$ cat src/rtl/serial_adder_ctrl.sv
// serial_adder_ctrl: WIDTH-bit adder built from one reused 2-bit slice, two bits per clock, start/ready/done handshake
module two_bit_adder (
  input  logic [1:0] a,
  input  logic [1:0] b,
  input  logic       ci,
  output logic [1:0] s,
  output logic       co
);
  logic c0;
  assign s[0] = a[0] ^ b[0] ^ ci;
  assign c0   = (a[0] & b[0]) | (ci & (a[0] ^ b[0]));
  assign s[1] = a[1] ^ b[1] ^ c0;
  assign co   = (a[1] & b[1]) | (c0 & (a[1] ^ b[1]));
endmodule

module serial_adder_ctrl #(
  parameter int WIDTH = 8
) (
  input  logic             clk,
  input  logic             reset,
  input  logic             start,
  input  logic [WIDTH-1:0] a,
  input  logic [WIDTH-1:0] b,
  input  logic             cin,
  output logic             ready,
  output logic             busy,
  output logic             done,
  output logic [WIDTH-1:0] sum,
  output logic             cout
);
  localparam int N = WIDTH / 2;
  localparam int SW = (N > 1) ? $clog2(N) : 1;
  typedef enum logic [1:0] {IDLE, ADD, DONE} state_t;
  state_t state, state_n;
  logic [SW-1:0] step;
  logic [SW:0] idx;
  logic [WIDTH-1:0] opa, opb, acc, acc_n;
  logic carry, c1, accept, last;
  logic [1:0] s;
  two_bit_adder u_slice (.a(opa[1:0]), .b(opb[1:0]), .ci(carry), .s(s), .co(c1));
  assign ready  = state != ADD;
  assign busy   = state == ADD;
  assign done   = state == DONE;
  assign accept = ready && start;
  assign last   = step == SW'(N - 1);
  assign idx    = {step, 1'b0};
  always_comb begin
    state_n = accept ? ADD : (busy ? (last ? DONE : ADD) : IDLE);
    acc_n = acc;
    acc_n[idx +: 2] = s;
  end
  always_ff @(posedge clk) begin
    if (reset) begin
      state <= IDLE;
      step  <= '0;
      carry <= 1'b0;
      opa   <= '0;
      opb   <= '0;
      acc   <= '0;
      sum   <= '0;
      cout  <= 1'b0;
    end else begin
      state <= state_n;
      if (accept) begin
        opa   <= a;
        opb   <= b;
        carry <= cin;
        step  <= '0;
      end else if (busy) begin
        opa   <= opa >> 2;
        opb   <= opb >> 2;
        carry <= c1;
        acc   <= acc_n;
        step  <= last ? '0 : step + 1'b1;
        if (last) begin
          sum  <= acc_n;
          cout <= c1;
        end
      end
    end
  end
endmodule

$ cat config.mk
export PLATFORM = asap7
export DESIGN_NAME = serial_adder_ctrl
export DESIGN_NICKNAME = d
export VERILOG_FILES = /design/src/rtl/serial_adder_ctrl.sv
export SDC_FILE = /design/constraint.sdc
export NUM_CORES = 1
export LEC_CHECK = 0
export BUFFER_PORTS_ARGS = -buffer_cell BUFx2_ASAP7_75t_R
export CORE_MARGIN = 1
export CORE_UTILIZATION = 56
export CORNER = BC
export DETAILED_ROUTE_END_ITERATION = 12
export PLACE_DENSITY = 0.9
export SYNTH_ARGS = -nofsm -noshare
export SYNTH_HDL_FRONTEND = slang
export SYNTH_SLANG_ARGS = --single-unit
$ cat constraint.sdc
# times in ps, capacitances in fF
create_clock -name clk -period 280 [get_ports clk]
set_clock_uncertainty 5 [all_clocks]
set_input_delay 56 -clock clk [delete_from_list [all_inputs] [get_ports clk]]
set_output_delay 56 -clock clk [all_outputs]
set_load 0.5 [all_outputs]
==> results of run 1 <==
==> cell families after synthesis <==
logic type | Yosys count
DFF | 36
buffers and inverters | 59
AOI/OAI and AO/OA | 51
adders and majority gates | 2
and+or+nand+nor | 45
==> layout make-up <==
cell class,count,area share (%)
multi-input combinational,98,39.86
sequential,36,36.98
tap,48,4.931
clock buffer,7,2.106
timing repair buffer,36,9.502
inverter,42,6.626
==> metrics by stage <==
| step | power [W] | instance area, µm² | std cells | utilization, % |
|---|---|---|---|---|
| 2_1_floorplan | 0.0002716 | 25.40 | 193 | - |
| 3_3_place_gp | 0.0002785 | 27.79 | 260 | 64.05 |
| 3_5_place_dp | 0.0002791 | 27.79 | 260 | 64.05 |
| 4_1_cts | 0.0003751 | 28.39 | 267 | 65.42 |
| 5_1_grt | 0.0003853 | 28.39 | 267 | 65.42 |
| 6_report | 0.0003747 | 28.39 | 267 | 65.42 |
==> layout by cell type (no fill, tap or decap), drive strengths merged <==
cell	count
AND2	2
AND3	1
AND4	3
AND5	2
AO22	1
AO221	12
AOI21	1
AOI211	3
BUF	43
DFFHQN	36
FA	2
INV	42
NAND2	6
NOR2	12
OA21	2
OA211	29
OA31	1
OAI21	2
OR2	4
OR3	1
OR4	8
OR5	6
==> power breakdown <==
group	internal [W]	switching [W]	total, W
clock	0.0000412	0.0000616	0.000103
combinational	0.0000293	0.0000305	0.0000598
sequential	0.000205	0.00000713	0.000212
total	0.000275	0.0000992	0.000375
==> sequential cells by signal (all words and copies together), names as in the netlist <==
register,flops
acc,6
carry,1
cout,1
opa,8
opb,8
state,2
step,2
sum,8
==> worst max-delay path by stage <==
stage	from	slack [ps]	to
2_1_floorplan	opb[0]	77	acc[3]
3_3_place_gp	opb[0]	72	acc[3]
3_5_place_dp	opb[0]	63	acc[5]
4_1_cts	state[0]	45	busy
5_1_grt	state[0]	34	busy
6_report	state[0]	43	busy
==> layer usage <==
| metal | vias to the layer above | track usage [%] |
|---|---|---|
| M7 | - | 0 |
| M4 | 25 | 2.949 |
| M1 | 723 | - |
| M5 | 0 | 3.704 |
| M2 | 937 | 16.32 |
| M6 | 0 | 0 |
| M3 | 130 | 12.56 |
==> results.txt, run 1 <==
Worst-path cell chain - BUFx3, INVx2, NAND2x1, INVx1, BUFx2
Crit end category - output pin
Slew Limit Headroom - 66.86%
DIE WIDTH - 8.734 µm
Status - complete, no violations
R2R setup slack - 68 ps
Max-cap viol count - 0
Tmin final - 237.0 ps
Max Buffers Root-to-Sink - 2
First-pass GRT wire length - 702 µm
Initial Utilization - 58.53%
Final Hold Vio Count - 0
Wl on M2 - 170 µm
Syn avg cell area - 0.1316 µm²
Synth top cells by count - INVx1, DFFHQNx1, OA211x2
I/O Buffers - 31
Max Clk Rate - 4.219 GHz
Largest family of logic cells by synthesized area - compound AO/OA/AOI/OAI gates
Fin crit share - 84.66%
Top delay family on crit path - buffers and inverters
CP max stage delay - 39 ps
Share of layout cells above drive strength 1 - 38.81%
M3 wire len - 185 µm
Cell Rows - 24
Crit path launch type - register
Slew @ Worst Pin - 106.0 ps
Worst Hold Margin - 26.41 ps
Vias in the first global route - 1,631
Clock transition at path regs - 23 ps
Post-route ant nets - 0
CP max FO - 20
Hold buffer count at CTS - 0
Multi-input gate area - 11.31 µm²
Distinct cells, synth - 27
Most frequent cell after synthesis - INVx1
Largest cells by area after synthesis - DFFHQNx1, OA211x2, AO221x1
RePlAce Congestion - 0.4848
Area Overhead vs Synth - 11.77%
Htree depth - 2
Async S/R FF share, synth - 0%
WHS Path Cells - 2
IO Pins - 32
Critical path data arrival time - 176 ps
Gr ovfl total - 0
Slowest CP cell - DFFHQNx1
Post-synthesis cell area - 25.40 µm²
Setup CP Type - reg -> out
Simple-gate share of the synthesized area - 17.11%
RSZ-0062 raised after global routing - false
Largest net degree at the start of global routing - 28
Setup Buffers After CTS - 0
DPL Wire Length - 306 µm
Pwr per Cell Area - 13,200 mW/mm²
Storage element area - 10.50 µm²
DP Worst Slack - 63.25 ps
Drt first pass iters - 4
Cell depth of the worst setup path - 5
Compound-Gate Fraction of Synth Area - 25.83%
Num CTS Buffers - 5
Clk root buf - BUFx2
WP buf/inv - 4
Syn nets - 215
# nets final - 241
Routed wire length - 425 µm
Clock Sinks - 36
Setup Viol. Count Final - 0
Synth Flop Type - DFFHQNx1
Worst VDD drop - 0.003267 V
Max Slew Vio Count - 0
Worst setup margin - 42.96 ps
# DRC - 0
Die Y - 8.734 µm
Worst reg2reg endpoint - acc[5]
Cell taking the most area after synthesis - DFFHQNx1
Drt wl/cell - 1.592 µm
M4 wire len - 46 µm
Synth top area share - 41.33%
Hold Crit Class - in -> reg
Mean number of vias per cell - 6.798
Iter 0 DRT Violations - 87
Antenna diode count - 0
CTS tree - built
Worst EP required - 219 ps
Synthesis warning total - 1
Setup tns final - 0 ps
Cts repair resizes - 0
Lkg Pwr - 16.12 nW
Worst-skew pair later-pin latency - 38 ps
Highest Signal Layer - M5
Via count - 1,815
Worst Reg-to-Reg Cells - 7
Full die area - 76.28 µm²
Worst Hold End - opb[4]
Xor-xnor portion of the synthesized cell area - 0%
#FFs+latches synth - 36
Worst hold path startpoint - reset
Syn Inst Count - 193
Synthesized-area fraction occupied by adder cells - 1.607%
Reg2reg start - opb[0]
Core area - 43.39 µm²
GRT Total Usage - 7.209%
Sequential fraction of the synthesis area - 41.33%
Fillers - 213
Power figures use the tool's default switching activity.
==> run 2, diff against run 1 <==
- ABC_AREA: default -> 1
- CORE_UTILIZATION: 56 -> 51
- PLACE_DENSITY: 0.9 -> 0.87
- clock period: 280 -> 200 ps (I/O delays scaled with it)
==> results.txt, run 2 <==
Status - complete, no violations
Post-synthesis cell area - 27.83 µm²
Via count - 1,907
Crit path launch type - register
Cell Count, Final, Fillers Out - 318
Distinct cells, synth - 18
Slew @ Worst Pin - 66.34 ps
Synth top area share - 37.72%
Gr ovfl total - 0
Post-route ant nets - 0
M3 wire len - 231 µm
Tmin final - 197.3 ps
Syn nets - 238
Worst EP required - 222 ps
Synth top cells by count - AOI21x1, INVx1, NAND2x1
Slowest CP cell - DFFHQNx1
Share of layout cells above drive strength 1 - 27.27%
Largest cells by area after synthesis - DFFHQNx1, AOI21x1, NAND2x1
First-pass GRT wire length - 772 µm
Vias in the first global route - 1,848
Slew Limit Headroom - 79.27%
Full die area - 88.12 µm²
Worst reg2reg endpoint - sum[5]
Sequential fraction of the synthesis area - 37.72%
Die Y - 9.387 µm
CTS tree - built
Fin crit share - 98.65%
Num CTS Buffers - 5
Drt first pass iters - 2
Syn avg cell area - 0.1289 µm²
Clk root buf - BUFx2
Lkg Pwr - 19.08 nW
R2R setup slack - 3 ps
# DRC - 0
RePlAce Congestion - 0.4962
Drt wl/cell - 1.456 µm
Initial Utilization - 51.99%
Worst Reg-to-Reg Cells - 8
Fillers - 282
# nets final - 285
Worst VDD drop - 0.003376 V
WHS Path Cells - 3
Largest net degree at the start of global routing - 18
Worst-skew pair later-pin latency - 37 ps
Max Clk Rate - 5.068 GHz
Cell taking the most area after synthesis - DFFHQNx1
Reg2reg start - opb[0]
Design Power - 0.0005601 W
Crit end category - register
Pwr per Cell Area - 16,940 mW/mm²
Worst-path cell chain - INVx2, FAx1, INVx1, FAx1, BUFx3, NAND2x1, OAI21x1, OAI21x1
I/O Buffers - 31
Top delay family on crit path - adder cells
DPL Wire Length - 328.5 µm
Final Hold Vio Count - 0
Antenna diode count - 0
Max-cap viol count - 0
Worst Hold End - opa[4]
Commonest non-fill, non-tap cells in the layout - AOI21x1, BUFx2, NAND2x1, INVx1, DFFHQNx1
CP max stage delay - 42 ps
DIE WIDTH - 9.387 µm
Iter 0 DRT Violations - 41
Max Slew Vio Count - 0
Clock Sinks - 36
Htree depth - 2
Clock transition at path regs - 23 ps
Worst hold path startpoint - a[4]
Core area - 53.54 µm²
Synthesis warning total - 1
Highest Signal Layer - M5
Async S/R FF share, synth - 0%
Cell depth of the worst setup path - 8
Area Overhead vs Synth - 18.81%
Synth Flop Type - DFFHQNx1
Placed instance count - 299
GRT Total Usage - 6.821%
Critical path data arrival time - 219 ps
#FFs+latches synth - 36
Setup Viol. Count Final - 0
M4 wire len - 37 µm
IO Pins - 32
Setup CP Type - reg -> reg
Wl on M2 - 169 µm
WP buf/inv - 3
RSZ-0062 raised after global routing - true
Most frequent cell after synthesis - AOI21x1
Commonest non-fill, non-tap cell in the layout - AOI21x1
CP max FO - 3
Max Buffers Root-to-Sink - 2
Hold buffer count at CTS - 0
Hold Crit Class - in -> reg
Cell Rows - 27
Mean number of vias per cell - 5.997
Syn Inst Count - 216
Top Registers - opa: 8 flops, opb: 8 flops, sum: 8 flops
Routed wire length - 463 µm
==> run 2: area by class of cell <==
| cell class | instances | area [µm²] | area share [%] |
|---|---|---|---|
| Multi-Input combinational cell | 130 | 14.54 | 43.96 |
| Sequential cell | 36 | 10.53 | 31.83 |
| Timing Repair Buffer | 50 | 3.922 | 11.86 |
| Inverter | 40 | 1.881 | 5.688 |
| Tap cell | 54 | 1.575 | 4.762 |
| Clock buffer | 8 | 0.6269 | 1.896 |
==> run 2: logic make-up (layout without fill, tap and decap cells) <==
group	count (synthesis)	in the layout	synth area share, %
compound gates	66	66	26.72
fa+ha+maj	2	2	1.467
buf+inv	50	98	10.27
flops	36	36	37.72
simple gates	62	62	23.83
==> run 2: stage by stage <==
stage / cell area (µm²) / hold slack [ps] / setup slack [ps] / TNS [ps] / util (%)
3_5_place_dp: 31.35 / 40.28 / -10.26 / -59.26 / 58.55
6_report: 33.07 / 9.926 / 2.692 / 0 / 61.76
2_1_floorplan: 27.83 / 39.08 / 4.766 / 0 / -
3_3_place_gp: 31.35 / 40.01 / -9.150 / -53.59 / 58.55
5_1_grt: 33.07 / 7.897 / -3.766 / -8.875 / 61.76
4_1_cts: 32.44 / 9.038 / 1.136 / 0 / 60.59
==> run 2: metal layers <==
| metal | global-route usage, % | up-vias |
|---|---|---|
| M1 | - | 766 |
| M3 | 13.12 | 94 |
| M5 | 3.165 | 0 |
| M6 | 0 | 0 |
| M4 | 2.189 | 25 |
| M2 | 14.88 | 1022 |
| M7 | 0 | - |
==> run 2: worst register-to-register path, stage delays in order (launching register included) <==
cell	delay, ps
DFFHQNx1	42
INVx2	11
FAx1	18
INVx1	12
FAx1	41
BUFx3	20
NAND2x1	12
OAI21x1	15
OAI21x1	12
==> run 2: worst max-delay path by stage <==
stage               slack (ps)  startpoint     end
floorplan                    5      opb[0]  acc[5]
global placement            -9      opb[0]  acc[3]
detailed placement         -10      opb[0]  acc[3]
CTS                          1    state[1]    busy
global route                -4      opb[0]  sum[5]
finish                       3      opb[0]  sum[5]
==> run 2: power breakdown <==
part / leakage, nW / internal [W] / switching (W) / total, W
Clock: 0.391 / 0.0000583 / 0.0000884 / 0.000147
Sequential: 5.96 / 0.000286 / 0.00000980 / 0.000296
Combinational: 12.7 / 0.0000454 / 0.0000722 / 0.000118
Total: 19.1 / 0.000390 / 0.000170 / 0.000560
==> run 2: what timing repair did <==
action | in CTS | in global routing
setup buffers | 5 | 6
pin swaps | 1 | 2
endpoints found under the setup margin | 9 | 8
resized for setup | 2 | 4
endpoints found under the hold margin | 0 | 0
==> run 3, diff against run 2 <==
- ABC_AREA: 1 -> default
==> results.txt, run 3 (same netlist as run 1, synthesis figures left out) <==
Max Buffers Root-to-Sink - 2
Hold Crit Class - in -> reg
RSZ-0062 raised after global routing - true
Post-route ant nets - 0
Cell Rows - 25
Slew Limit Headroom - 84.04%
Max Slew Vio Count - 0
Area Overhead vs Synth - 16.65%
Final Hold Vio Count - 0
Drt first pass iters - 4
Slowest CP cell - DFFHQNx1
Max Clk Rate - 4.964 GHz
Worst setup margin - -1.431 ps
Multi-input gate area - 11.31 µm²
Via count - 1,916
Cell depth of the worst setup path - 7
Core area - 47.39 µm²
Status - finished with violations
CP max FO - 2
Crit path launch type - register
Gr ovfl total - 0
CP max stage delay - 45 ps
Drt wl/cell - 1.662 µm
Clock Sinks - 36
Tmin final - 201.4 ps
R2R setup slack - -1 ps
Reg2reg start - opa[0]
Largest net degree at the start of global routing - 21
Full die area - 82.01 µm²
First-pass GRT wire length - 771 µm
Fillers - 242
CP startpoint - opa[0]
GRT Total Usage - 7.576%
Routed wire length - 467 µm
# nets final - 252
Worst EP required - 224 ps
Lkg Pwr - 17.54 nW
Commonest non-fill, non-tap cell in the layout - INVx1
DPL Wire Length - 325.1 µm
Clk root buf - BUFx2
Top delay family on crit path - adder cells
Htree depth - 2
Clock transition at path regs - 26 ps
I/O Buffers - 31
Setup CP Type - reg -> reg
Top Registers - opa: 8 flops, opb: 8 flops, sum: 8 flops
Die Y - 9.056 µm
DIE WIDTH - 9.056 µm
Worst Reg-to-Reg Cells - 7
Worst Hold Margin - 9.105 ps
Critical path data arrival time - 225 ps
RePlAce Congestion - 0.4873
Setup Viol. Count Final - 1
Worst VDD drop - 0.004012 V
Antenna diode count - 0
IO Pins - 32
Design Power - 0.0005483 W
Setup tns final - -1.431 ps
Crit end category - register
Worst-skew pair later-pin latency - 39 ps
Storage element area - 10.51 µm²
WP buf/inv - 3
Commonest non-fill, non-tap cells in the layout - INVx1, BUFx2, DFFHQNx1, OA211x2, BUFx3
Iter 0 DRT Violations - 82
Share of layout cells above drive strength 1 - 43.29%
Mean number of vias per cell - 6.819
Initial Utilization - 53.60%
Num CTS Buffers - 5
Slew @ Worst Pin - 51.08 ps
Worst setup path endpoint - sum[7]
# DRC - 0
Worst reg2reg endpoint - sum[7]
Worst-path cell chain - INVx2, FAx1, INVx1, FAx1, BUFx3, OR5x1, OAI21x1
Vias in the first global route - 1,832
Fin crit share - 100.7%
CP dominant cell by count - FAx1
CTS tree - built
Pwr per Cell Area - 18,510 mW/mm²
Max-cap viol count - 0
Failing checks - negative setup slack
==> run 3: changes by cell type in the layout (fill, tap and decap cells not counted), moves of 5 or more <==
| cell | delta |
|---|---|
| OA211x2 | +29 |
| OAI21x1 | -14 |
| NOR3x1 | -13 |
| OR5x1 | +6 |
| AO21x1 | -8 |
| NOR2x1 | +5 |
| AOI21x1 | -39 |
| AO221x1 | +12 |
| NAND2x1 | -31 |
| OR4x1 | +8 |
==> run 3: worst min path at each step <==
stage,slack (ps),startpoint,to,cells after the start
after global placement,36,acc[0],acc[0],1
after CTS,8,reset,opb[4],2
after global routing,7,reset,opb[4],2
after detailed placement,36,acc[1],acc[1],1
final,9,reset,opb[4],2
after floorplan,34,acc[0],acc[0],1
==> run 3: report_power, final <==
part | internal (W) | switching [W] | leakage (nW)
clock | 0.0000604 | 0.0000950 | 0.440
sequential | 0.000287 | 0.0000106 | 5.90
combinational | 0.0000494 | 0.0000459 | 11.2
total | 0.000397 | 0.000151 | 17.5
==> run 3: final cells by class <==
cell class / instances / share of cell area (%)
repair buffers: 47 / 12.55
multi-input cells: 98 / 38.19
well taps: 50 / 4.921
clock buffers: 7 / 2.018
clock inverters: 1 / 0.2461
flip-flops and latches: 36 / 35.48
inverters: 42 / 6.594
==> run 3: through the flow <==
step | instances | utilization, % | setup WS [ps] | instance area [µm²]
6_report | 281 | 62.52 | -1.431 | 29.63
4_1_cts | 278 | 61.94 | 0.05840 | 29.35
3_5_place_dp | 270 | 60.37 | -7.282 | 28.61
5_1_grt | 281 | 62.52 | -8.873 | 29.63
2_1_floorplan | 193 | - | -2.726 | 25.40
3_3_place_gp | 270 | 60.37 | -0.3815 | 28.61
==> run 3: what timing repair did <==
item | 4_1_cts | 5_1_grt
endpoints found under the setup margin | 4 | 6
hold buffers | 0 | 0
pin swaps | 6 | 1
setup buffers | 0 | 3
hold endpoints to repair | 0 | 0
gates resized for setup | 5 | 1
==> run 3: metal layers <==
layer / GRT usage, % / routed length (µm) / up-vias
M3: 13.41 / 217 / 152
M2: 16.90 / 163 / 990
M7: 0 / 0 / -
M6: 0 / 0 / 0
M1: - / - / 746
M5: 4.437 / 30 / 0
M4: 2.637 / 55 / 28
